$ cat config.mk
export PLATFORM = ihp-sg13g2
export DESIGN_NAME = mem_port_arbiter
export DESIGN_NICKNAME = d
export VERILOG_FILES = /design/src/rtl/mem_arb_pkg.sv /design/src/rtl/mem_arb_timer.sv /design/src/rtl/mem_port_arbiter.sv
export SDC_FILE = /design/constraint.sdc
export NUM_CORES = 1
export LEC_CHECK = 0
export BUFFER_PORTS_ARGS = -buffer_cell sg13g2_buf_2
export CORE_MARGIN = 20
export CORE_UTILIZATION = 47
export DETAILED_ROUTE_END_ITERATION = 7
export PLACE_DENSITY = 0.85
export SLEW_MARGIN = 20
export SYNTH_ARGS = -nofsm -noshare
export SYNTH_HDL_FRONTEND = slang
export SYNTH_SLANG_ARGS = --single-unit
$ cat constraint.sdc
create_clock -name Clock -period 1.1 [get_ports Clock]
set_clock_uncertainty 0.05 [all_clocks]
set_input_delay 0.055 -clock Clock [delete_from_list [all_inputs] [get_ports Clock]]
set_output_delay 0.055 -clock Clock [all_outputs]
set_load 0.02 [all_outputs]
$ cat src/rtl/mem_arb_pkg.sv
`default_nettype none
// ============================================================================
// Module   : mem_arb_pkg
// Purpose  : Shared types and constants for the fetch/memory port arbiter.
// Revision : 1.0  initial release
// ============================================================================
package mem_arb_pkg;

    typedef enum logic [1:0] {
        IDLE  = 2'd0,
        IBUSY = 2'd1,
        DBUSY = 2'd2,
        DONE  = 2'd3
    } state_e;

    typedef enum logic {
        OWN_I = 1'b0,
        OWN_D = 1'b1
    } owner_e;

    // Read data returned to the requester when an access is aborted.
    localparam logic [31:0] C_TIMEOUT_DATA = 32'h0000_0000;

endpackage
`default_nettype wire

$ cat src/rtl/mem_arb_timer.sv
`default_nettype none
// ============================================================================
// Module   : mem_arb_timer
// Purpose  : Counts un-acknowledged busy cycles; flags the cycle whose count
//            would reach TIMEOUT so the access can be aborted at that edge.
// Revision : 1.0  initial release
// ============================================================================
module mem_arb_timer #(
    parameter int TIMEOUT = 15
) (
    input  logic clk,
    input  logic rst,
    input  logic i_clear,
    input  logic i_enable,
    output logic o_expired
);

    localparam logic [7:0] C_LAST = 8'(TIMEOUT - 1);

    logic [7:0] r_count_q;
    logic [7:0] w_count_d;

    always_comb begin
        w_count_d = r_count_q;
        if (i_clear) begin
            w_count_d = 8'd0;
        end else if (i_enable) begin
            w_count_d = r_count_q + 8'd1;
        end
    end

    always_ff @(posedge clk) begin
        if (rst) begin
            r_count_q <= 8'd0;
        end else begin
            r_count_q <= w_count_d;
        end
    end

    assign o_expired = i_enable & ~i_clear & (r_count_q == C_LAST);

endmodule
`default_nettype wire

$ cat src/rtl/mem_port_arbiter.sv
`default_nettype none
// ============================================================================
// Module   : mem_port_arbiter
// Purpose  : Shares one memory port between fetch and memory stages with
//            data priority, handshake sequencing, timeout abort and stalls.
//            Optional macro ARB_STARVE_GUARD_EN bounds instruction starvation.
// Revision : 1.0  initial release
// ============================================================================
module mem_port_arbiter
    import mem_arb_pkg::*;
#(
    parameter int AW         = 16,
    parameter int DW         = 32,
    parameter int TIMEOUT    = 15,
    parameter int STARVE_MAX = 4
) (
    input  logic          Clock,
    input  logic          Reset,
    input  logic          IReq,
    input  logic [AW-1:0] IAddr,
    output logic [DW-1:0] IRData,
    output logic          IValid,
    input  logic          DReq,
    input  logic          DWrite,
    input  logic [AW-1:0] DAddr,
    input  logic [DW-1:0] DWData,
    output logic [DW-1:0] DRData,
    output logic          DValid,
    output logic          StallI,
    output logic          StallD,
    output logic          MemReq,
    output logic          MemWe,
    output logic [AW-1:0] MemAddr,
    output logic [DW-1:0] MemWData,
    input  logic [DW-1:0] MemRData,
    input  logic          MemAck,
    output logic          BusErr
);

    localparam logic [DW-1:0] C_ABORT_DATA = DW'(C_TIMEOUT_DATA);

    if (TIMEOUT < 1 || TIMEOUT > 255 || STARVE_MAX < 1) begin : g_param_check
        $error("mem_port_arbiter: TIMEOUT must be 1..255 and STARVE_MAX >= 1");
    end

    state_e        r_state_q,     w_state_d;
    owner_e        r_owner_q,     w_owner_d;
    logic          r_mem_req_q,   w_mem_req_d;
    logic          r_mem_we_q,    w_mem_we_d;
    logic [AW-1:0] r_mem_addr_q,  w_mem_addr_d;
    logic [DW-1:0] r_mem_wdata_q, w_mem_wdata_d;
    logic [DW-1:0] r_irdata_q,    w_irdata_d;
    logic [DW-1:0] r_drdata_q,    w_drdata_d;
    logic          r_ivalid_q,    w_ivalid_d;
    logic          r_dvalid_q,    w_dvalid_d;
    logic          r_bus_err_q,   w_bus_err_d;

    logic w_busy;
    logic w_expired;
    logic w_grant_d;

    assign w_busy = (r_state_q == IBUSY) || (r_state_q == DBUSY);

    mem_arb_timer #(
        .TIMEOUT (TIMEOUT)
    ) u_timer (
        .clk       (Clock),
        .rst       (Reset),
        .i_clear   (~w_busy),
        .i_enable  (w_busy & ~MemAck),
        .o_expired (w_expired)
    );

`ifdef ARB_STARVE_GUARD_EN
    // Consecutive data grants taken while an instruction fetch was waiting.
    logic [7:0] r_starve_q, w_starve_d;
    logic       w_starve_hit;

    assign w_starve_hit = IReq & (r_starve_q == 8'(STARVE_MAX));
    assign w_grant_d    = DReq & ~w_starve_hit;

    always_comb begin
        w_starve_d = r_starve_q;
        if (r_state_q == IDLE) begin
            if (w_grant_d) begin
                w_starve_d = IReq ? (r_starve_q + 8'd1) : 8'd0;
            end else if (IReq) begin
                w_starve_d = 8'd0;
            end
        end
    end

    always_ff @(posedge Clock) begin
        if (Reset) begin
            r_starve_q <= 8'd0;
        end else begin
            r_starve_q <= w_starve_d;
        end
    end
`else
    assign w_grant_d = DReq;
`endif

    always_comb begin
        w_state_d     = r_state_q;
        w_owner_d     = r_owner_q;
        w_mem_req_d   = r_mem_req_q;
        w_mem_we_d    = r_mem_we_q;
        w_mem_addr_d  = r_mem_addr_q;
        w_mem_wdata_d = r_mem_wdata_q;
        w_irdata_d    = r_irdata_q;
        w_drdata_d    = r_drdata_q;
        w_ivalid_d    = 1'b0;
        w_dvalid_d    = 1'b0;
        w_bus_err_d   = r_bus_err_q;

        case (r_state_q)
            IDLE: begin
                if (w_grant_d) begin
                    w_state_d     = DBUSY;
                    w_owner_d     = OWN_D;
                    w_mem_req_d   = 1'b1;
                    w_mem_we_d    = DWrite;
                    w_mem_addr_d  = DAddr;
                    w_mem_wdata_d = DWData;
                end else if (IReq) begin
                    w_state_d     = IBUSY;
                    w_owner_d     = OWN_I;
                    w_mem_req_d   = 1'b1;
                    w_mem_we_d    = 1'b0;
                    w_mem_addr_d  = IAddr;
                    w_mem_wdata_d = '0;
                end
            end

            IBUSY, DBUSY: begin
                if (MemAck) begin
                    w_state_d   = DONE;
                    w_mem_req_d = 1'b0;
                    w_mem_we_d  = 1'b0;
                    if (r_owner_q == OWN_I) begin
                        w_irdata_d = MemRData;
                        w_ivalid_d = 1'b1;
                    end else begin
                        w_dvalid_d = 1'b1;
                        if (!r_mem_we_q) begin
                            w_drdata_d = MemRData;
                        end
                    end
                end else if (w_expired) begin
                    // Abort: requester still gets its completion pulse.
                    w_state_d   = DONE;
                    w_mem_req_d = 1'b0;
                    w_mem_we_d  = 1'b0;
                    w_bus_err_d = 1'b1;
                    if (r_owner_q == OWN_I) begin
                        w_irdata_d = C_ABORT_DATA;
                        w_ivalid_d = 1'b1;
                    end else begin
                        w_drdata_d = C_ABORT_DATA;
                        w_dvalid_d = 1'b1;
                    end
                end
            end

            DONE: begin
                w_state_d = IDLE;
            end

            default: begin
                w_state_d = IDLE;
            end
        endcase
    end

    always_ff @(posedge Clock) begin
        if (Reset) begin
            r_state_q     <= IDLE;
            r_owner_q     <= OWN_I;
            r_mem_req_q   <= 1'b0;
            r_mem_we_q    <= 1'b0;
            r_mem_addr_q  <= '0;
            r_mem_wdata_q <= '0;
            r_irdata_q    <= '0;
            r_drdata_q    <= '0;
            r_ivalid_q    <= 1'b0;
            r_dvalid_q    <= 1'b0;
            r_bus_err_q   <= 1'b0;
        end else begin
            r_state_q     <= w_state_d;
            r_owner_q     <= w_owner_d;
            r_mem_req_q   <= w_mem_req_d;
            r_mem_we_q    <= w_mem_we_d;
            r_mem_addr_q  <= w_mem_addr_d;
            r_mem_wdata_q <= w_mem_wdata_d;
            r_irdata_q    <= w_irdata_d;
            r_drdata_q    <= w_drdata_d;
            r_ivalid_q    <= w_ivalid_d;
            r_dvalid_q    <= w_dvalid_d;
            r_bus_err_q   <= w_bus_err_d;
        end
    end

    assign MemReq   = r_mem_req_q;
    assign MemWe    = r_mem_we_q;
    assign MemAddr  = r_mem_addr_q;
    assign MemWData = r_mem_wdata_q;
    assign IRData   = r_irdata_q;
    assign DRData   = r_drdata_q;
    assign IValid   = r_ivalid_q;
    assign DValid   = r_dvalid_q;
    assign BusErr   = r_bus_err_q;
    assign StallI   = IReq & ~r_ivalid_q;
    assign StallD   = DReq & ~r_dvalid_q;

endmodule
`default_nettype wire
$ cat ihp-sg13g2_excerpts/config.mk
# Some lines of ihp-sg13g2/config.mk
# A value set with ?= is a default, which the design's own settings replace.
export DONT_USE_CELLS += \
sg13g2_lgcp_1 \
sg13g2_sighold \
sg13g2_slgcp_1 \
sg13g2_dfrbp_2
export MIN_ROUTING_LAYER    ?= Metal2
export MAX_ROUTING_LAYER    ?= Metal5
$ cat ihp-sg13g2_excerpts/tech.lef
# Some lines of ihp-sg13g2/lef/sg13g2_tech.lef
LAYER Metal1
  TYPE ROUTING ;
  DIRECTION HORIZONTAL ;
  PITCH 0.42 ;
  WIDTH 0.16 ;
END Metal1
LAYER Metal2
  TYPE ROUTING ;
  DIRECTION VERTICAL ;
  PITCH 0.48 ;
  WIDTH 0.20 ;
END Metal2
LAYER Metal3
  TYPE ROUTING ;
  DIRECTION HORIZONTAL ;
  PITCH 0.42 ;
  WIDTH 0.20 ;
END Metal3
LAYER Metal4
  TYPE ROUTING ;
  DIRECTION VERTICAL ;
  PITCH 0.48 ;
  WIDTH 0.20 ;
END Metal4
LAYER Metal5
  TYPE ROUTING ;
  DIRECTION HORIZONTAL ;
  PITCH 0.42 ;
  WIDTH 0.20 ;
END Metal5
# Some lines of ihp-sg13g2/lef/sg13g2_stdcell.lef
SITE CoreSite
  CLASS CORE ;
  SIZE 0.48 BY 3.78 ;
END CoreSite
$ cat ihp-sg13g2_excerpts/setRC.tcl
# Some lines of ihp-sg13g2/setRC.tcl
# kohm/um and pF/um, for estimates until the routed wires are extracted.
set_layer_rc -layer Metal2 -resistance 2.53519E-03 -capacitance 1.69121E-04
set_layer_rc -layer Metal3 -resistance 1.54329E-03 -capacitance 1.82832E-04
set_layer_rc -layer Metal4 -resistance 6.31424E-04 -capacitance 1.66454E-04
set_layer_rc -layer Metal5 -resistance 6.84051E-04 -capacitance 8.57431E-05
set_wire_rc -signal -resistance 2.07259E-03 -capacitance 1.73072E-04
set_wire_rc -clock -resistance 2.48603E-03 -capacitance 1.44812E-04
$ cat ihp-sg13g2_excerpts/cells.lib
/* An excerpt, not the whole library; the values are those that the flow read. Cells: for some kinds
   of gate, the type with the most total area after synthesis (run 1). Some cells of the worst setup
   path after layout (run 1) are included. Delay tables are given for some arcs of that path. The
   other tables are samples, cut to their first index points. Other cells, attributes and tables are
   omitted. */
/* ihp-sg13g2/lib/sg13g2_stdcell_typ_1p20V_25C.lib */
library (sg13g2_stdcell_typ_1p20V_25C) {
  delay_model : table_lookup;
  capacitive_load_unit (1,pf);
  leakage_power_unit : "1pW";
  time_unit : "1ns";
  voltage_unit : "1V";
  input_threshold_pct_fall : 50;
  input_threshold_pct_rise : 50;
  nom_temperature : 25;
  nom_voltage : 1.2;
  output_threshold_pct_fall : 50;
  output_threshold_pct_rise : 50;
  slew_lower_threshold_pct_fall : 20;
  slew_lower_threshold_pct_rise : 20;
  slew_upper_threshold_pct_fall : 80;
  slew_upper_threshold_pct_rise : 80;
  operating_conditions (sg13g2_stdcell_typ_1p20V_25C) {
    process : 1;
    temperature : 25;
    voltage : 1.2;
  }
  power_lut_template (POWER_7x7ds1) {
    variable_1 : input_transition_time;
    variable_2 : total_output_net_capacitance;
  }
  lu_table_template (TIMING_DELAY_7x7ds1) {
    variable_1 : input_net_transition;
    variable_2 : total_output_net_capacitance;
  }
  power_lut_template (passive_POWER_7x1ds1) {
    variable_1 : input_transition_time;
  }
  cell (sg13g2_a22oi_1) {
    area : 10.8486;
    cell_leakage_power : 138.865;
    pin (Y) {
      direction : "output";
      function : "!((A1*A2)+(B1*B2))";
      internal_power () {
        related_pin : "B2";
        rise_power (POWER_7x7ds1) {
          index_1 ("0.0186, 0.0966, 0.174");
          index_2 ("0.001, 0.0234");
          values ( \
            "0.00281697, 0.00308297", \
            "0.0025287, 0.00283682", \
            "0.00258575, 0.00281569" \
          );
        }
      }
    }
    pin (A1) {
      direction : "input";
      capacitance : 0.00310361;
    }
    pin (A2) {
      direction : "input";
      capacitance : 0.00309569;
    }
    pin (B1) {
      direction : "input";
      capacitance : 0.00303787;
    }
    pin (B2) {
      direction : "input";
      capacitance : 0.00301539;
    }
  }
  cell (sg13g2_buf_1) {
    area : 7.2576;
    pin (X) {
      direction : "output";
      function : "A";
      timing () {
        related_pin : "A";
        timing_sense : positive_unate;
        timing_type : combinational;
        cell_fall (TIMING_DELAY_7x7ds1) {
          index_1 ("0.0186, 0.0966, 0.174, 0.3294, 0.6408, 1.263, 2.5074");
          index_2 ("0.001, 0.0234, 0.039, 0.0648, 0.108, 0.18, 0.3");
          values ( \
            "0.0526983, 0.107891, 0.142774, 0.200168, 0.296146, 0.455843, 0.722237", \
            "0.0854813, 0.142136, 0.177085, 0.234525, 0.330515, 0.491617, 0.756459", \
            "0.105421, 0.163464, 0.198522, 0.256115, 0.352066, 0.511884, 0.778005", \
            "0.132725, 0.194589, 0.229552, 0.287209, 0.383192, 0.54323, 0.809102", \
            "0.16867, 0.237272, 0.27227, 0.32979, 0.425438, 0.585066, 0.851331", \
            "0.212305, 0.292907, 0.329177, 0.387075, 0.482603, 0.641712, 0.908017", \
            "0.262584, 0.362418, 0.402889, 0.463657, 0.559591, 0.719389, 0.985341" \
          );
        }
      }
    }
    pin (A) {
      direction : "input";
      capacitance : 0.00226339;
    }
  }
  cell (sg13g2_dfrbpq_1) {
    area : 48.9888;
    cell_leakage_power : 510.516;
    pin (Q) {
      direction : "output";
      function : "IQ";
    }
    pin (CLK) {
      direction : "input";
      capacitance : 0.00276968;
      internal_power () {
        rise_power (passive_POWER_7x1ds1) {
          index_1 ("0.0186, 0.0966");
          values ( \
            "0.0110468, 0.0106605" \
          );
        }
      }
    }
    pin (D) {
      direction : "input";
      capacitance : 0.00141962;
    }
    pin (RESET_B) {
      direction : "input";
      capacitance : 0.00508666;
    }
    ff (IQ,IQN) {
      clear : "RESET_B'";
      clocked_on : "CLK";
      next_state : "D";
    }
  }
  cell (sg13g2_nand2_1) {
    area : 7.2576;
    pin (Y) {
      direction : "output";
      function : "!(A*B)";
      timing () {
        related_pin : "A";
        timing_sense : negative_unate;
        timing_type : combinational;
        cell_fall (TIMING_DELAY_7x7ds1) {
          index_1 ("0.0186, 0.0966, 0.174, 0.3294, 0.6408, 1.263, 2.5074");
          index_2 ("0.001, 0.0234, 0.039, 0.0648, 0.108, 0.18, 0.3");
          values ( \
            "0.0301493, 0.124142, 0.187883, 0.29313, 0.469409, 0.762919, 1.25192", \
            "0.0529312, 0.165599, 0.230177, 0.335584, 0.511926, 0.805905, 1.2946", \
            "0.0657727, 0.201198, 0.27019, 0.377409, 0.55381, 0.84744, 1.33675", \
            "0.083334, 0.257155, 0.338092, 0.455491, 0.636576, 0.930417, 1.41947", \
            "0.108238, 0.339725, 0.442995, 0.58445, 0.789091, 1.09727, 1.58804", \
            "0.142924, 0.458353, 0.594399, 0.778627, 1.03151, 1.38982, 1.91688", \
            "0.191579, 0.617376, 0.80621, 1.05328, 1.38733, 1.84044, 2.47157" \
          );
        }
      }
    }
    pin (A) {
      direction : "input";
      capacitance : 0.00288593;
    }
    pin (B) {
      direction : "input";
      capacitance : 0.00297812;
    }
  }
  cell (sg13g2_nor2b_1) {
    area : 9.072;
    cell_leakage_power : 130.258;
    pin (Y) {
      direction : "output";
      function : "!(A+!B_N)";
    }
    pin (A) {
      direction : "input";
      capacitance : 0.00292348;
    }
    pin (B_N) {
      direction : "input";
      capacitance : 0.00226593;
    }
  }
  cell (sg13g2_or2_1) {
    area : 9.072;
    pin (X) {
      direction : "output";
      function : "(A+B)";
      timing () {
        related_pin : "B";
        timing_sense : positive_unate;
        timing_type : combinational;
        cell_fall (TIMING_DELAY_7x7ds1) {
          index_1 ("0.0186, 0.0966, 0.174, 0.3294, 0.6408, 1.263, 2.5074");
          index_2 ("0.001, 0.0234, 0.039, 0.0648, 0.108, 0.18, 0.3");
          values ( \
            "0.0860163, 0.150795, 0.186651, 0.244755, 0.340859, 0.500857, 0.767174", \
            "0.117977, 0.183621, 0.219802, 0.277703, 0.373874, 0.533891, 0.800031", \
            "0.140645, 0.207804, 0.244218, 0.302437, 0.398807, 0.558768, 0.825166", \
            "0.173712, 0.24389, 0.280525, 0.338969, 0.435678, 0.595908, 0.862273", \
            "0.219241, 0.296161, 0.333912, 0.39195, 0.488291, 0.648049, 0.914875", \
            "0.278542, 0.368128, 0.406942, 0.465618, 0.561354, 0.720658, 0.987016", \
            "0.355177, 0.464747, 0.507278, 0.568846, 0.667107, 0.827075, 1.09223" \
          );
        }
      }
    }
    pin (A) {
      direction : "input";
      capacitance : 0.00246875;
    }
    pin (B) {
      direction : "input";
      capacitance : 0.00229712;
    }
  }
}
# Word-level counts from Yosys, hierarchy flattened
# Index checks and enable logic that the tools add are counted.
classes:
  add_sub_neg: 1
  n_eq_ne: 7
  muxes: 33
  bitwise_logic: 11
  reduce_logical: 14
op_table:
  columns: ["operator", "n"]
  rows:
  - ["32-bit two-way mux", 11]
  - ["16-bit two-way mux", 2]
  - ["1-bit two-way mux", 13]
  - ["3-bit AND reduction", 3]
  - ["8-bit by 1-bit adder with 8-bit output (second input constant)", 1]
  - ["8-bit by 4-bit == test with 1-bit output (second input constant)", 1]
  - ["2-bit two-way mux", 4]
  - ["1-bit NOT", 6]
  - ["2-bit one-hot mux with 3 select lines", 1]
  - ["2-bit nonzero test", 3]
  - ["2-bit OR reduction", 3]
  - ["1-bit bitwise AND", 5]
  - ["2-bit == test (second input constant)", 2]
  - ["1-bit one-hot mux with 2 select lines", 2]
  - ["2-bit AND reduction", 2]
  - ["4-bit AND reduction", 1]
  - ["3-bit by 2-bit inequality test with 1-bit output (second input constant)", 1]
  - ["3-bit inequality test (second input constant)", 1]
  - ["2-bit by 1-bit == test with 1-bit output (second input constant)", 1]
  - ["2-bit logical NOT", 1]
  - ["2-bit inequality test (second input constant)", 1]
  - ["1-bit logical OR", 1]
word_totals:
  ff_bits: 128
  in_bits: 102
  output_inout_bits: 119

# Longest topological paths before layout
# Gate-level depths: netlist (run 1).
depth:
  depth_word: 8
  mapped_depth: 7
  depth_no_buf: 4

# Cells and area by module
# A second synthesis (run 1) with hierarchy kept.
hier_totals:
  cells_unflattened: 576
  area_unflattened_um2: 10756.3
modules_own_cells:
  columns: ["mod", "instances", "cells_each", "area_per_inst_um2", "seq_area_each_um2"]
  rows:
  - ["mem_port_arbiter", 1, 534, 10005.2, 5878.7]
  - ["mem_arb_timer", 1, 42, 751.2, 391.9]

# Worst setup path before layout (run 1)
# No wires, ideal clock.
synth_timing:
  path_kind: "reg2reg"
  start: "register r_state_q[0]"
  end: "register r_drdata_q[1] (netlist: DRData[1])"
  setup_time_ps: 126
  arrival_time_ps: 906
  slack_ps: 17
  stages_incl_launch_ff: 7
  path_buffers: 2
  cell_sequence: "dfrbpq_1 -> buf_8 -> xnor2_1 -> nor3_2 -> buf_8 -> a22oi_1 -> a21oi_1"
synth_between:
  elab_chain_cells: 7
synth_lines:
  columns: ["item", "line", "rtl"]
  rows:
  - ["start, declared", "mem_port_arbiter.sv:46", "state_e r_state_q, w_state_d;"]
  - ["start signal, assigned", "mem_port_arbiter.sv:190", "r_state_q <= w_state_d;"]
  - ["2-bit by 1-bit == test with 1-bit output or 2-bit == test (tied branches)", "mem_port_arbiter.sv:62, mem_port_arbiter.sv:117", null]
  - ["1-bit logical OR", "mem_port_arbiter.sv:62", "assign w_busy = (r_state_q == IBUSY) || (r_state_q == DBUSY);"]
  - ["1-bit bitwise AND", "mem_port_arbiter.sv:70", ".i_enable (w_busy & ~MemAck),"]
  - ["1-bit bitwise AND (2 in series)", "mem_arb_timer.sv:40", "assign o_expired = i_enable & ~i_clear & (r_count_q == C_LAST);"]
  - ["2-bit nonzero test (no source line)", null, null]
  - ["4-bit AND reduction (no source line) *", null, null]
  - ["end signal, assigned", "mem_port_arbiter.sv:197", "r_drdata_q <= w_drdata_d;"]
  - ["end, declared", "mem_port_arbiter.sv:53", "logic [DW-1:0] r_drdata_q, w_drdata_d;"]
# Mark *: on every way between the ends. The rest lies on a longest branch, timed or not.
# A chain may end at the register's enable or synchronous reset.

# Final worst setup path (run 1)
layout_timing:
  start: "register r_state_q[1]"
  end: "register r_irdata_q[12] (netlist: IRData[12])"
layout_between:
  elab_chain_cells: 7
layout_lines:
  columns: ["item", "line", "rtl"]
  rows:
  - ["2-bit by 1-bit == test with 1-bit output or 2-bit == test (tied branches)", "mem_port_arbiter.sv:62, mem_port_arbiter.sv:117", null]
  - ["1-bit logical OR", "mem_port_arbiter.sv:62", null]
  - ["1-bit bitwise AND", "mem_port_arbiter.sv:70", null]
  - ["1-bit bitwise AND (2 in series)", "mem_arb_timer.sv:40", null]
  - ["2-bit nonzero test (no source line)", null, null]
  - ["3-bit AND reduction (no source line) *", null, null]
  - ["end signal, assigned", "mem_port_arbiter.sv:196", "r_irdata_q <= w_irdata_d;"]
  - ["end, declared", "mem_port_arbiter.sv:52", "logic [DW-1:0] r_irdata_q, w_irdata_d;"]
# Marks and branches as above.

# The excerpt's cells in the synthesized netlist (run 1)
synth_cell_usage:
  columns: ["cell", "n", "total_area_um2"]
  rows:
  - ["dfrbpq_1", 128, 6270.6]
  - ["a22oi_1", 96, 1041.5]
  - ["nor2b_1", 68, 616.9]
  - ["buf_1", 39, 283.0]
  - ["nand2_1", 34, 246.8]
  - ["or2_1", 2, 18.1]
  - ["other types (22)", 286, 2741.6]
  - ["all cells", 653, 11218.4]

# Cell delays on the worst setup path of the routed design (run 1)
# Extracted parasitics: loads include the wires, and delays are computed at the effective capacitance, not at the whole load.
layout_path_start:
  path_kind: "reg2reg"
  launch_clock_arrival_ns: 0.3625
layout_arcs:
  columns: ["cell", "arc", "edges", "input_wire_delay_ns", "input_transition_ns", "fanout", "output_load_pF", "cell_delay_ns"]
  rows:
  - ["dfrbpq_2", "CLK -> Q", "rise -> fall", 0.0000, 0.0266, 2, 0.0131, 0.1870]
  - ["xnor2_1", "A -> Y", "fall -> fall", 0.0002, 0.0333, 4, 0.0179, 0.1507]
  - ["buf_2", "A -> X", "fall -> fall", 0.0002, 0.1200, 3, 0.0191, 0.1293]
  - ["or2_1", "B -> X", "fall -> fall", 0.0005, 0.0436, 2, 0.0263, 0.1678]
  - ["buf_8", "A -> X", "fall -> fall", 0.0003, 0.0937, 6, 0.0508, 0.1163]
  - ["buf_1", "A -> X", "fall -> fall", 0.0012, 0.0354, 2, 0.0105, 0.0833]
  - ["a22oi_1", "B2 -> Y", "fall -> rise", 0.0001, 0.0415, 1, 0.0043, 0.0768]
  - ["nand2_1", "A -> Y", "rise -> fall", 0.0000, 0.0799, 1, 0.0194, 0.1368]
layout_path_end:
  arrival_time_ns: 1.4136
  required_ns: 1.2715
  slack_ns: -0.1421

==> summary.txt, run 1 <==
Yosys
  – YS warnings: 1
  – Post-synth top area cell: dfrbpq_1
  – Synth unique cells: 28
  – Share of the synthesized area in the top cell type: 0.559
  – Yosys reg bits: ~130
  – Seq/Total Area, Yosys: 0.559
  – Syn avg cell area: around 17 um2
  – Cell Area, Synth: 11200 um2
  – Dominant cells by area after synthesis: dfrbpq_1 (56%), a22oi_1 (9.3%), nor2b_1 (5.5%)
  – Synth Instances: 653

Floorplanning
  – Die Y: 195 um
  – Die area: 37800 um2
  – Chip Width: 195 um
  – Tap Cells: 0
  – Initial Util: 0.482
  – Core Footprint: 23300 um2
  – # rows: 40
  – I/O Pins: ~220

Timing
  – Crit share post-route: 1.13
  – Max Freq: 0.805 GHz
  – Final setup fails: 52
  – Max-fanout violation count: 1
  – Final max-slew violation count: 0
  – Min Hold Slack: 106 ps
  – Final worst setup slack: -142 ps
  – Crit path time final: roughly 1200 ps
  – Setup TNS: -2020 ps
  – Max_slew headroom: 0.908
  – RSZ-0062 raised after global routing: yes
  – Worst-Margin Slew: 230 ps
  – Final Hold Viols: 0

Final layout
  – Post-route cell area: 18300 um2
  – Most frequent cells in the layout: buf_2 (249), tiehi (128), dfrbpq_1 (125)
  – Number of fill cells: 807
  – Commonest non-fill, non-tap cell in the layout: buf_2
  – Multi-input logic area: between 4000 and 5000 um2
  – Sequential cell area: approximately 6300 um2
  – Area Growth Syn to Fin: 63.4%
  – Diode count: 0
  – Share of cells above drive strength 1: 0.296
  – Layout net count: 1320

Critical path
  – Crit path capture type: flip-flop
  – WS Path Type: flip-flop to flip-flop
  – Largest delay share family, worst path: buffers and inverters
  – Crit path DAT: 1410 ps
  – Buf/Inv on CP: 3
  – Max FO, Critical Path: 6
  – CP Cell Sequence: xnor2_1 > buf_2 > or2_1 > buf_8 > buf_1 > a22oi_1 > nand2_1
  – Max stage delay cell, worst path: dfrbpq_2
  – Worst setup SP type: flip-flop
  – Req. time, crit path: around 1300 ps
  – Slowest stage delay, CP: around 190 ps

Job
  – Max Cap Viol: 0

Status
  – Status: finished, violations left
  – Failing checks: fanout limit, setup timing

Routing
  – Metal3 wire len: about 14000 um
  – Vias per cell: 6.27
  – TritonRoute pass-1 iters: 5
  – Antenna Nets Post-Route: 0
  – Post-DR wirelength/cell: between 30 and 40 um
  – WL final: 39700 um
  – DRT iter0 DRCs: 820
  – Drt drc: 0
  – Routed wl Metal4: 3930 um
  – Vias: 7627
  – Metal2 Wirelength: 21700 um

Place
  – DP Wirelength: 22900 um
  – Placed instance area: between 10000 and 15000 um2
  – RePlAce Congestion: 0.598
  – I/O Buffers: 220

Clock tree
  – Reg clk slew, reported paths: approximately 30 ps
  – H-tree levels: 5
  – Clock sink count: 128
  – CTS Buf Count: 49
  – CTS Buffer Depth: 3
  – Skew-Pair Late Insertion Delay: 360 ps
  – Clk Tree Root Cell: buf_8
  – TritonCTS clock tree: done

GRT
  – Grt ovf: 0
  – Total track usage: 0.123
  – Vias in the first global route: between 6000 and 7000
  – Antenna violations before repair: 0
  – First-pass GRT wire length: 53000 um
  – Largest net degree at the start of global routing: 17

Pwr
  – Leakage: between 500 and 600 nW
  – Power per cell area: 939 nW/um2
  – Max IR drop VDD: 0.0137 V

Worst hold path
  – Hold Crit Class: input port to flip-flop
## flip-flops by register name (all words and copies together), names as in the netlist
register	count
MemAddr	16
r_state_q	2
r_owner_q	1
DRData	32
MemReq	1
u_timer.r_count_q	8
DValid	1
IRData	32
MemWe	1
BusErr	1
MemWData	32
IValid	1
## area by class of cell
cell class,count,area share
sequential,128,0.342
timing repair buffer,451,0.281
multi-input combinational,455,0.242
clock buffer,49,0.0820
tie,128,0.0507
inverter,5,0.00158
## where the power goes
| part | switching [mW] | internal (mW) |
|---|---|---|
| combinational | 1.91 | 1.71 |
| sequential | 0.278 | 7.17 |
| clock | 1.85 | 4.30 |
## repair_timing
action                                  CTS  global route
endpoints found under the setup margin   67           120
gates resized for setup                  13            53
setup buffers                             5            12
hold buffers                            101             0
endpoints found under the hold margin   118             0
pin swaps                                 6            66
## worst reg2reg max path, delay by kind of cell (launching register included)
kind	cells	stage delay [ps]
buffers and inverters	3	330
AOI/OAI and AO/OA	1	80
xor gates and xnor gates	1	150
DFF	1	190
and+or+nand+nor	2	310
## cell usage after synthesis
cell type	count
nand4_1	2
nand2b_1	5
inv_2	1
dfrbpq_1	128
a22oi_1	96
a21o_1	1
nor3_2	2
xnor2_1	8
a221oi_1	1
or2_1	2
a21oi_1	36
buf_1	39
buf_4	1
xor2_1	1
nand3_1	67
buf_8	4
nor3_1	27
and3_1	2
nor2b_1	68
nor2_1	79
nor4_1	3
inv_1	4
nand2_1	34
tiehi	1
and2_1	3
buf_2	20
mux2_1	17
nor2_2	1
## routing by layer
metal,share of wire,up-vias,GRT usage
Metal3,0.35,563,0.154
Metal2,0.55,3657,0.355
Metal1,-,3401,-
Metal4,0.099,6,0.00954
Metal5,0.0011,-,0
## stage by stage
stage,total power [mW],util,setup WS [ps],cells
after global routing,17.7,0.787,-169,1216
after global placement,10.2,0.630,-21.7,1047
after floorplan,8.98,-,17.4,780
after CTS,16.7,0.770,-27.1,1204
after detailed placement,10.3,0.631,-82.9,1049
final,17.2,0.787,-142,1216
## worst paths after layout
check	slack, ps	start	to	cells past startpoint
worst min register to register	260	MemAddr[1]$_SDFFE_PP0P_	MemAddr[1]$_SDFFE_PP0P_	2
worst min-delay path	110	DReq	MemWe$_SDFFE_PP0P_	5
worst max-delay path	-140	r_state_q[1]$_SDFFE_PP0P_	IRData[12]$_SDFFE_PP0P_	7
worst max register to register	-140	r_state_q[1]$_SDFFE_PP0P_	IRData[12]$_SDFFE_PP0P_	7
## kinds of logic (layout without fill, tap and decap cells)
| kind of cell | after synthesis | count (layout) | share of synthesized area |
|---|---|---|---|
| compound gates | 134 | 134 | 0.124 |
| mux | 17 | 17 | 0.0275 |
| simple gates | 295 | 295 | 0.223 |
| flops | 128 | 128 | 0.559 |
| other cells | 1 | 128 | 0.000647 |
| xor+xnor | 9 | 9 | 0.0116 |
| buf+inv | 69 | 505 | 0.0537 |
Power figures use the tool's default switching activity.
==> run 2, diff against run 1 <==
--- a/config.mk
+++ b/config.mk
@@ -9,6 +9,7 @@
 export CORE_MARGIN = 20
 export CORE_UTILIZATION = 47
 export DETAILED_ROUTE_END_ITERATION = 7
+export HOLD_SLACK_MARGIN = 0.12
 export PLACE_DENSITY = 0.85
 export SLEW_MARGIN = 20
 export SYNTH_ARGS = -nofsm -noshare
==> summary.txt, run 2 (same netlist as run 1, synthesis figures left out) <==
Critical path
  – Buf/Inv on CP: 3 (unchanged)
  – Largest delay share family, worst path: buffers and inverters (unchanged)
  – Max FO, Critical Path: 6 (unchanged)
  – WS Path Type: flip-flop to flip-flop (unchanged)
  – Req. time, crit path: 1270 ps (about the same)
  – Worst setup SP type: flip-flop (unchanged)
  – Max stage delay cell, worst path: dfrbpq_2 (unchanged)
  – Crit path capture type: flip-flop (unchanged)
  – CP Cell Sequence: xnor2_1 > buf_2 > or2_1 > buf_8 > buf_1 > a22oi_1 > nand2_1 (unchanged)
  – Crit path DAT: 1400 ps (was 1410 ps)
  – Slowest stage delay, CP: 190 ps (about the same)

Final layout
  – Diode count: 0 (unchanged)
  – Most frequent cells in the layout: buf_2 (244), tiehi (128), dfrbpq_1 (124) (was buf_2 (249), tiehi (128), dfrbpq_1 (125))
  – Share of cells above drive strength 1: 0.301 (was 0.296)
  – Number of fill cells: 776 (was 807)
  – Non-Filler Instances: 1221 (was 1216)
  – Layout net count: 1325 (was 1320)
  – Area Growth Syn to Fin: 64.8% (was 63.4%)
  – Post-route cell area: 18500 um2 (was 18300 um2)
  – Fin util: 0.794 (was 0.787)
  – Commonest non-fill, non-tap cell in the layout: buf_2 (unchanged)

Clock tree
  – Clk Tree Root Cell: buf_8 (unchanged)
  – Reg clk slew, reported paths: 30 ps (about the same)
  – CTS Buf Count: 49 (unchanged)
  – Clock sink count: 128 (unchanged)
  – Skew-Pair Late Insertion Delay: 360 ps (about the same)
  – H-tree levels: 5 (unchanged)
  – CTS Buffer Depth: 3 (unchanged)
  – TritonCTS clock tree: done (unchanged)

Timing
  – Max-fanout violation count: 1 (unchanged)
  – Setup TNS: -1380 ps (was -2020 ps)
  – Final Hold Viols: 0 (unchanged)
  – Min Hold Slack: 201 ps (was 106 ps)
  – Final setup fails: 56 (was 52)
  – Crit share post-route: 1.11 (was 1.13)
  – RSZ-0062 raised after global routing: yes (unchanged)
  – Worst-Margin Slew: 229 ps (was 230 ps)
  – Max_slew headroom: 0.909 (was 0.908)
  – Final max-slew violation count: 0 (unchanged)
  – Final worst setup slack: -125 ps (was -142 ps)
  – Max Freq: 0.816 GHz (was 0.805 GHz)
  – Crit path time final: 1220 ps (was 1240 ps)

Routing
  – Vias per cell: 6.15 (was 6.27)
  – TritonRoute pass-1 iters: 5 (unchanged)
  – Post-DR wirelength/cell: 32.1 um (was 32.7 um)
  – Antenna Nets Post-Route: 0 (unchanged)
  – Vias: 7510 (was 7627)
  – WL final: 39100 um (was 39700 um)
  – Drt drc: 0 (unchanged)
  – DRT iter0 DRCs: 743 (was 820)

GRT
  – First-pass GRT wire length: 53400 um (was 53000 um)
  – Antenna violations before repair: 0 (unchanged)
  – Grt ovf: 0 (unchanged)
  – Vias in the first global route: 6946 (was 6879)
  – Total track usage: 0.124 (was 0.123)
  – Largest net degree at the start of global routing: 17 (unchanged)

Floorplanning
  – Die Y: 195 um (unchanged)
  – Die area: 37800 um2 (unchanged)
  – # rows: 40 (unchanged)
  – I/O Pins: 221 (unchanged)
  – Initial Util: 0.482 (unchanged)
  – Chip Width: 195 um (unchanged)
  – Tap Cells: 0 (unchanged)
  – Core Footprint: 23300 um2 (unchanged)

Pwr
  – Final Power: 17.3 mW (was 17.2 mW)
  – Leakage: 506 nW (was 510 nW)
  – Max IR drop VDD: 0.0100 V (was 0.0137 V)
  – Power per cell area: 935 nW/um2 (was 939 nW/um2)

Place
  – DP Wirelength: 22900 um (unchanged)
  – Dpl cells: 1049 (unchanged)
  – I/O Buffers: 220 (unchanged)
  – Placed instance area: 14700 um2 (unchanged)
  – Post-placement worst setup slack: -82.9 ps (unchanged)
  – RePlAce Congestion: 0.598 (unchanged)

Worst hold path
  – Hold Crit Class: input port to flip-flop (unchanged)

Status
  – Status: finished, violations left (unchanged)
  – Failing checks: fanout limit, setup timing (unchanged)

Job
  – Max Cap Viol: 0 (unchanged)
[run 2: layout make-up]
| cell class | instances | area (um2) | share of cell area |
|---|---|---|---|
| inverters | 5 | 29.0 | 0.00157 |
| clock buffers | 49 | 1500 | 0.0813 |
| tie cells | 128 | 929 | 0.0502 |
| flip-flops and latches | 128 | 6280 | 0.340 |
| multi-input cells | 455 | 4470 | 0.241 |
| repair buffers | 456 | 5290 | 0.286 |
[run 2: path summary, 6_finish.rpt]
kind                                                 from                         to  slack [ps]  depth (start not counted)
worst max-delay path            r_state_q[0]$_SDFFE_PP0P_    IRData[12]$_SDFFE_PP0P_        -120                          7
worst max register to register  r_state_q[0]$_SDFFE_PP0P_    IRData[12]$_SDFFE_PP0P_        -120                          7
worst min-delay path                           DWData[11]  MemWData[11]$_SDFFE_PP0P_         200                          4
worst min register to register        MemReq$_SDFFE_PP0P_        MemReq$_SDFFE_PP0P_         260                          2
[run 2: per-layer routing]
metal	GRT usage	up-vias	wire, um
Metal1	-	3413	-
Metal3	0.155	517	13800
Metal2	0.356	3569	21700
Metal5	0	-	27
Metal4	0.0112	11	3610
[run 2: report_power, final]
| part | switching, mW | internal (mW) |
|---|---|---|
| Clock | 1.82 | 4.30 |
| Sequential | 0.269 | 7.17 |
| Combinational | 1.92 | 1.79 |
[run 2: repair_timing]
action,in CTS,in global routing
endpoints found under the setup margin,67,122
hold buffers,102,0
hold endpoints to repair,128,0
setup buffers,5,16
pin swaps,6,71
resized for setup,13,72
[run 2: worst reg2reg max path, delay by kind of cell, from the launching register on]
family                 cells  stage delay [ps]
flip-flops                 1              190
AO/OA/AOI/OAI              1               70
buffers and inverters      3              320
AND/OR/NAND/NOR            2              300
XOR/XNOR                   1              150
==> run 3, diff against run 2 <==
--- a/config.mk
+++ b/config.mk
@@ -10,7 +10,7 @@
 export CORE_UTILIZATION = 47
 export DETAILED_ROUTE_END_ITERATION = 7
 export HOLD_SLACK_MARGIN = 0.12
-export PLACE_DENSITY = 0.85
+export PLACE_DENSITY = 0.78
 export SLEW_MARGIN = 20
 export SYNTH_ARGS = -nofsm -noshare
 export SYNTH_HDL_FRONTEND = slang
==> summary.txt, run 3 (same netlist as run 1, synthesis figures left out) <==
GRT
  – Metal2 GRT Util: 0.336 (was 0.356)
  – Antenna violations before repair: 0 (unchanged)
  – First-pass GRT wire length: 52500 um (was 53400 um)
  – Grt ovf: 0 (unchanged)
  – Metal3 Track Usage GR: 0.157 (was 0.155)
  – Total track usage: 0.122 (was 0.124)
  – Vias in the first global route: 6993 (was 6946)
  – Largest net degree at the start of global routing: 17 (unchanged)
  – Gr busiest metal: Metal2 (unchanged)
  – Routing usage on Metal4: 0.0177 (was 0.0112)

Worst hold path
  – Hold Path Origin: DWData[13] (was DWData[11])
  – Hold path depth: 4 (unchanged)
  – Hold Crit Class: input port to flip-flop (unchanged)
  – Hold path endpoint: MemWData[13]$_SDFFE_PP0P_ (was MemWData[11]$_SDFFE_PP0P_)

Timing
  – Final setup fails: 4 (was 56)
  – Final Hold Viols: 0 (unchanged)
  – Final worst setup slack: -36.5 ps (was -125 ps)
  – Max-fanout violation count: 1 (unchanged)
  – Worst-Margin Slew: 246 ps (was 229 ps)
  – Max_slew headroom: 0.902 (was 0.909)
  – Crit path time final: 1140 ps (was 1220 ps)
  – RSZ-0062 raised after global routing: yes (unchanged)
  – Crit share post-route: 1.03 (was 1.11)
  – Final max-slew violation count: 0 (unchanged)
  – Max Freq: 0.880 GHz (was 0.816 GHz)

Routing
  – Vias per cell: 6.08 (was 6.15)
  – WL final: 37900 um (was 39100 um)
  – Antenna Nets Post-Route: 0 (unchanged)
  – TritonRoute pass-1 iters: 5 (unchanged)
  – Drt drc: 0 (unchanged)
  – DRT iter0 DRCs: 627 (was 743)
  – Vias: 7353 (was 7510)
  – Post-DR wirelength/cell: 31.3 um (was 32.1 um)

Floorplanning
  – Chip Width: 195 um (unchanged)
  – Tap Cells: 0 (unchanged)
  – I/O Pins: 221 (unchanged)
  – Core Footprint: 23300 um2 (unchanged)
  – # rows: 40 (unchanged)
  – Die area: 37800 um2 (unchanged)
  – Initial Util: 0.482 (unchanged)
  – Die Y: 195 um (unchanged)

Critical path
  – Worst setup SP type: flip-flop (unchanged)
  – R2R depth: 7 (unchanged)
  – Crit path capture type: flip-flop (unchanged)
  – Crit path DAT: 1310 ps (was 1400 ps)
  – Max FO, Critical Path: 8 (was 6)
  – Setup slack, reg-to-reg: -40 ps (was -120 ps)
  – Reg-to-Reg End: MemWData[28]$_SDFFE_PP0P_ (was IRData[12]$_SDFFE_PP0P_)
  – Reg-to-Reg Start: r_state_q[1]$_SDFFE_PP0P_ (was r_state_q[0]$_SDFFE_PP0P_)
  – Req. time, crit path: 1270 ps (about the same)
  – WS Path Type: flip-flop to flip-flop (unchanged)

Clock tree
  – H-tree levels: 5 (unchanged)
  – CTS Buf Count: 49 (unchanged)
  – TritonCTS clock tree: done (unchanged)
  – Skew-Pair Late Insertion Delay: 360 ps (about the same)
  – Reg clk slew, reported paths: 30 ps (about the same)
  – Clk Tree Root Cell: buf_8 (unchanged)
  – Clock sink count: 128 (unchanged)
  – CTS Buffer Depth: 3 (unchanged)

Place
  – Placed instance area: 14600 um2 (was 14700 um2)
  – Dpl cells: 1043 (was 1049)
  – DP Wirelength: 22500 um (was 22900 um)
  – Post-placement worst setup slack: -49.0 ps (was -82.9 ps)
  – RePlAce Congestion: 0.592 (was 0.598)
  – I/O Buffers: 220 (unchanged)

Final layout
  – Layout net count: 1313 (was 1325)
  – Post-route cell area: 18200 um2 (was 18500 um2)
  – Commonest non-fill, non-tap cell in the layout: buf_2 (unchanged)
  – Most frequent cells in the layout: buf_2 (256), tiehi (128), dfrbpq_1 (126) (was buf_2 (244), tiehi (128), dfrbpq_1 (124))
  – Diode count: 0 (unchanged)
  – Area Growth Syn to Fin: 61.9% (was 64.8%)
  – Non-Filler Instances: 1209 (was 1221)
  – Share of cells above drive strength 1: 0.296 (was 0.301)

Status
  – Failing checks: fanout limit, setup timing (unchanged)
  – Status: finished, violations left (unchanged)

Pwr
  – Power per cell area: 932 nW/um2 (was 935 nW/um2)
  – Final Power: 16.9 mW (was 17.3 mW)
  – Leakage: 509 nW (was 506 nW)
  – Max IR drop VDD: 0.0293 V (was 0.0100 V)

Job
  – Max Cap Viol: 0 (unchanged)
[run 3: repair_timing]
action	4_1_cts	5_1_grt
hold buffers	101	0
setup buffers	7	10
endpoints found under the hold margin	127	0
gates resized for setup	9	52
endpoints found under the setup margin	56	99
pin swaps	6	27
[run 3: cell type report]
cell class | instances | area, um2
sequential | 128 | 6270
fill | 850 | 5130
timing repair buffer | 444 | 5000
multi-input combinational | 455 | 4430
clock buffer | 49 | 1500
tie | 128 | 929
inverter | 5 | 29.0
[run 3: worst max path at each step]
stage                                      start                   endpoint  cells after the start
2_1_floorplan          r_state_q[0]$_SDFFE_PP0P_     DRData[1]$_SDFFE_PP0P_                      6
3_3_place_gp   u_timer.r_count_q[7]$_SDFFE_PP0P_     DRData[5]$_SDFFE_PP0P_                      6
3_5_place_dp   u_timer.r_count_q[7]$_SDFFE_PP0P_     DRData[5]$_SDFFE_PP0P_                      6
4_1_cts                r_state_q[1]$_SDFFE_PP0P_    MemAddr[3]$_SDFFE_PP0P_                      6
5_1_grt                r_state_q[1]$_SDFFE_PP0P_  MemWData[28]$_SDFFE_PP0P_                      7
6_report               r_state_q[1]$_SDFFE_PP0P_  MemWData[28]$_SDFFE_PP0P_                      7
[run 3: power by group]
part	internal, mW	switching, mW
sequential	7.17	0.262
clock	4.30	1.82
combinational	1.54	1.84
[run 3: critical path, stage by stage, from the launching register on]
cell and delay (ps):
dfrbpq_2 190, buf_2 90, nor2_2 100, and2_2 170
buf_8 110, buf_1 110, a22oi_1 70, nor2_1 110
[run 3: through the flow]
step	TNS [ps]	utilization	hold slack [ps]
floorplan	0	-	119
global placement	-81.1	0.626	184
detailed placement	-427	0.626	187
CTS	0	0.765	183
global route	-1620	0.780	188
finish	-83.3	0.780	211
[run 3: routing by layer]
layer / part of all wire / wire [um] / vias to the layer above
Metal5: 0.0012 / 45 / -
Metal4: 0.10 / 3970 / 11
Metal3: 0.36 / 13500 / 483
Metal2: 0.54 / 20400 / 3468
Metal1: - / - / 3391
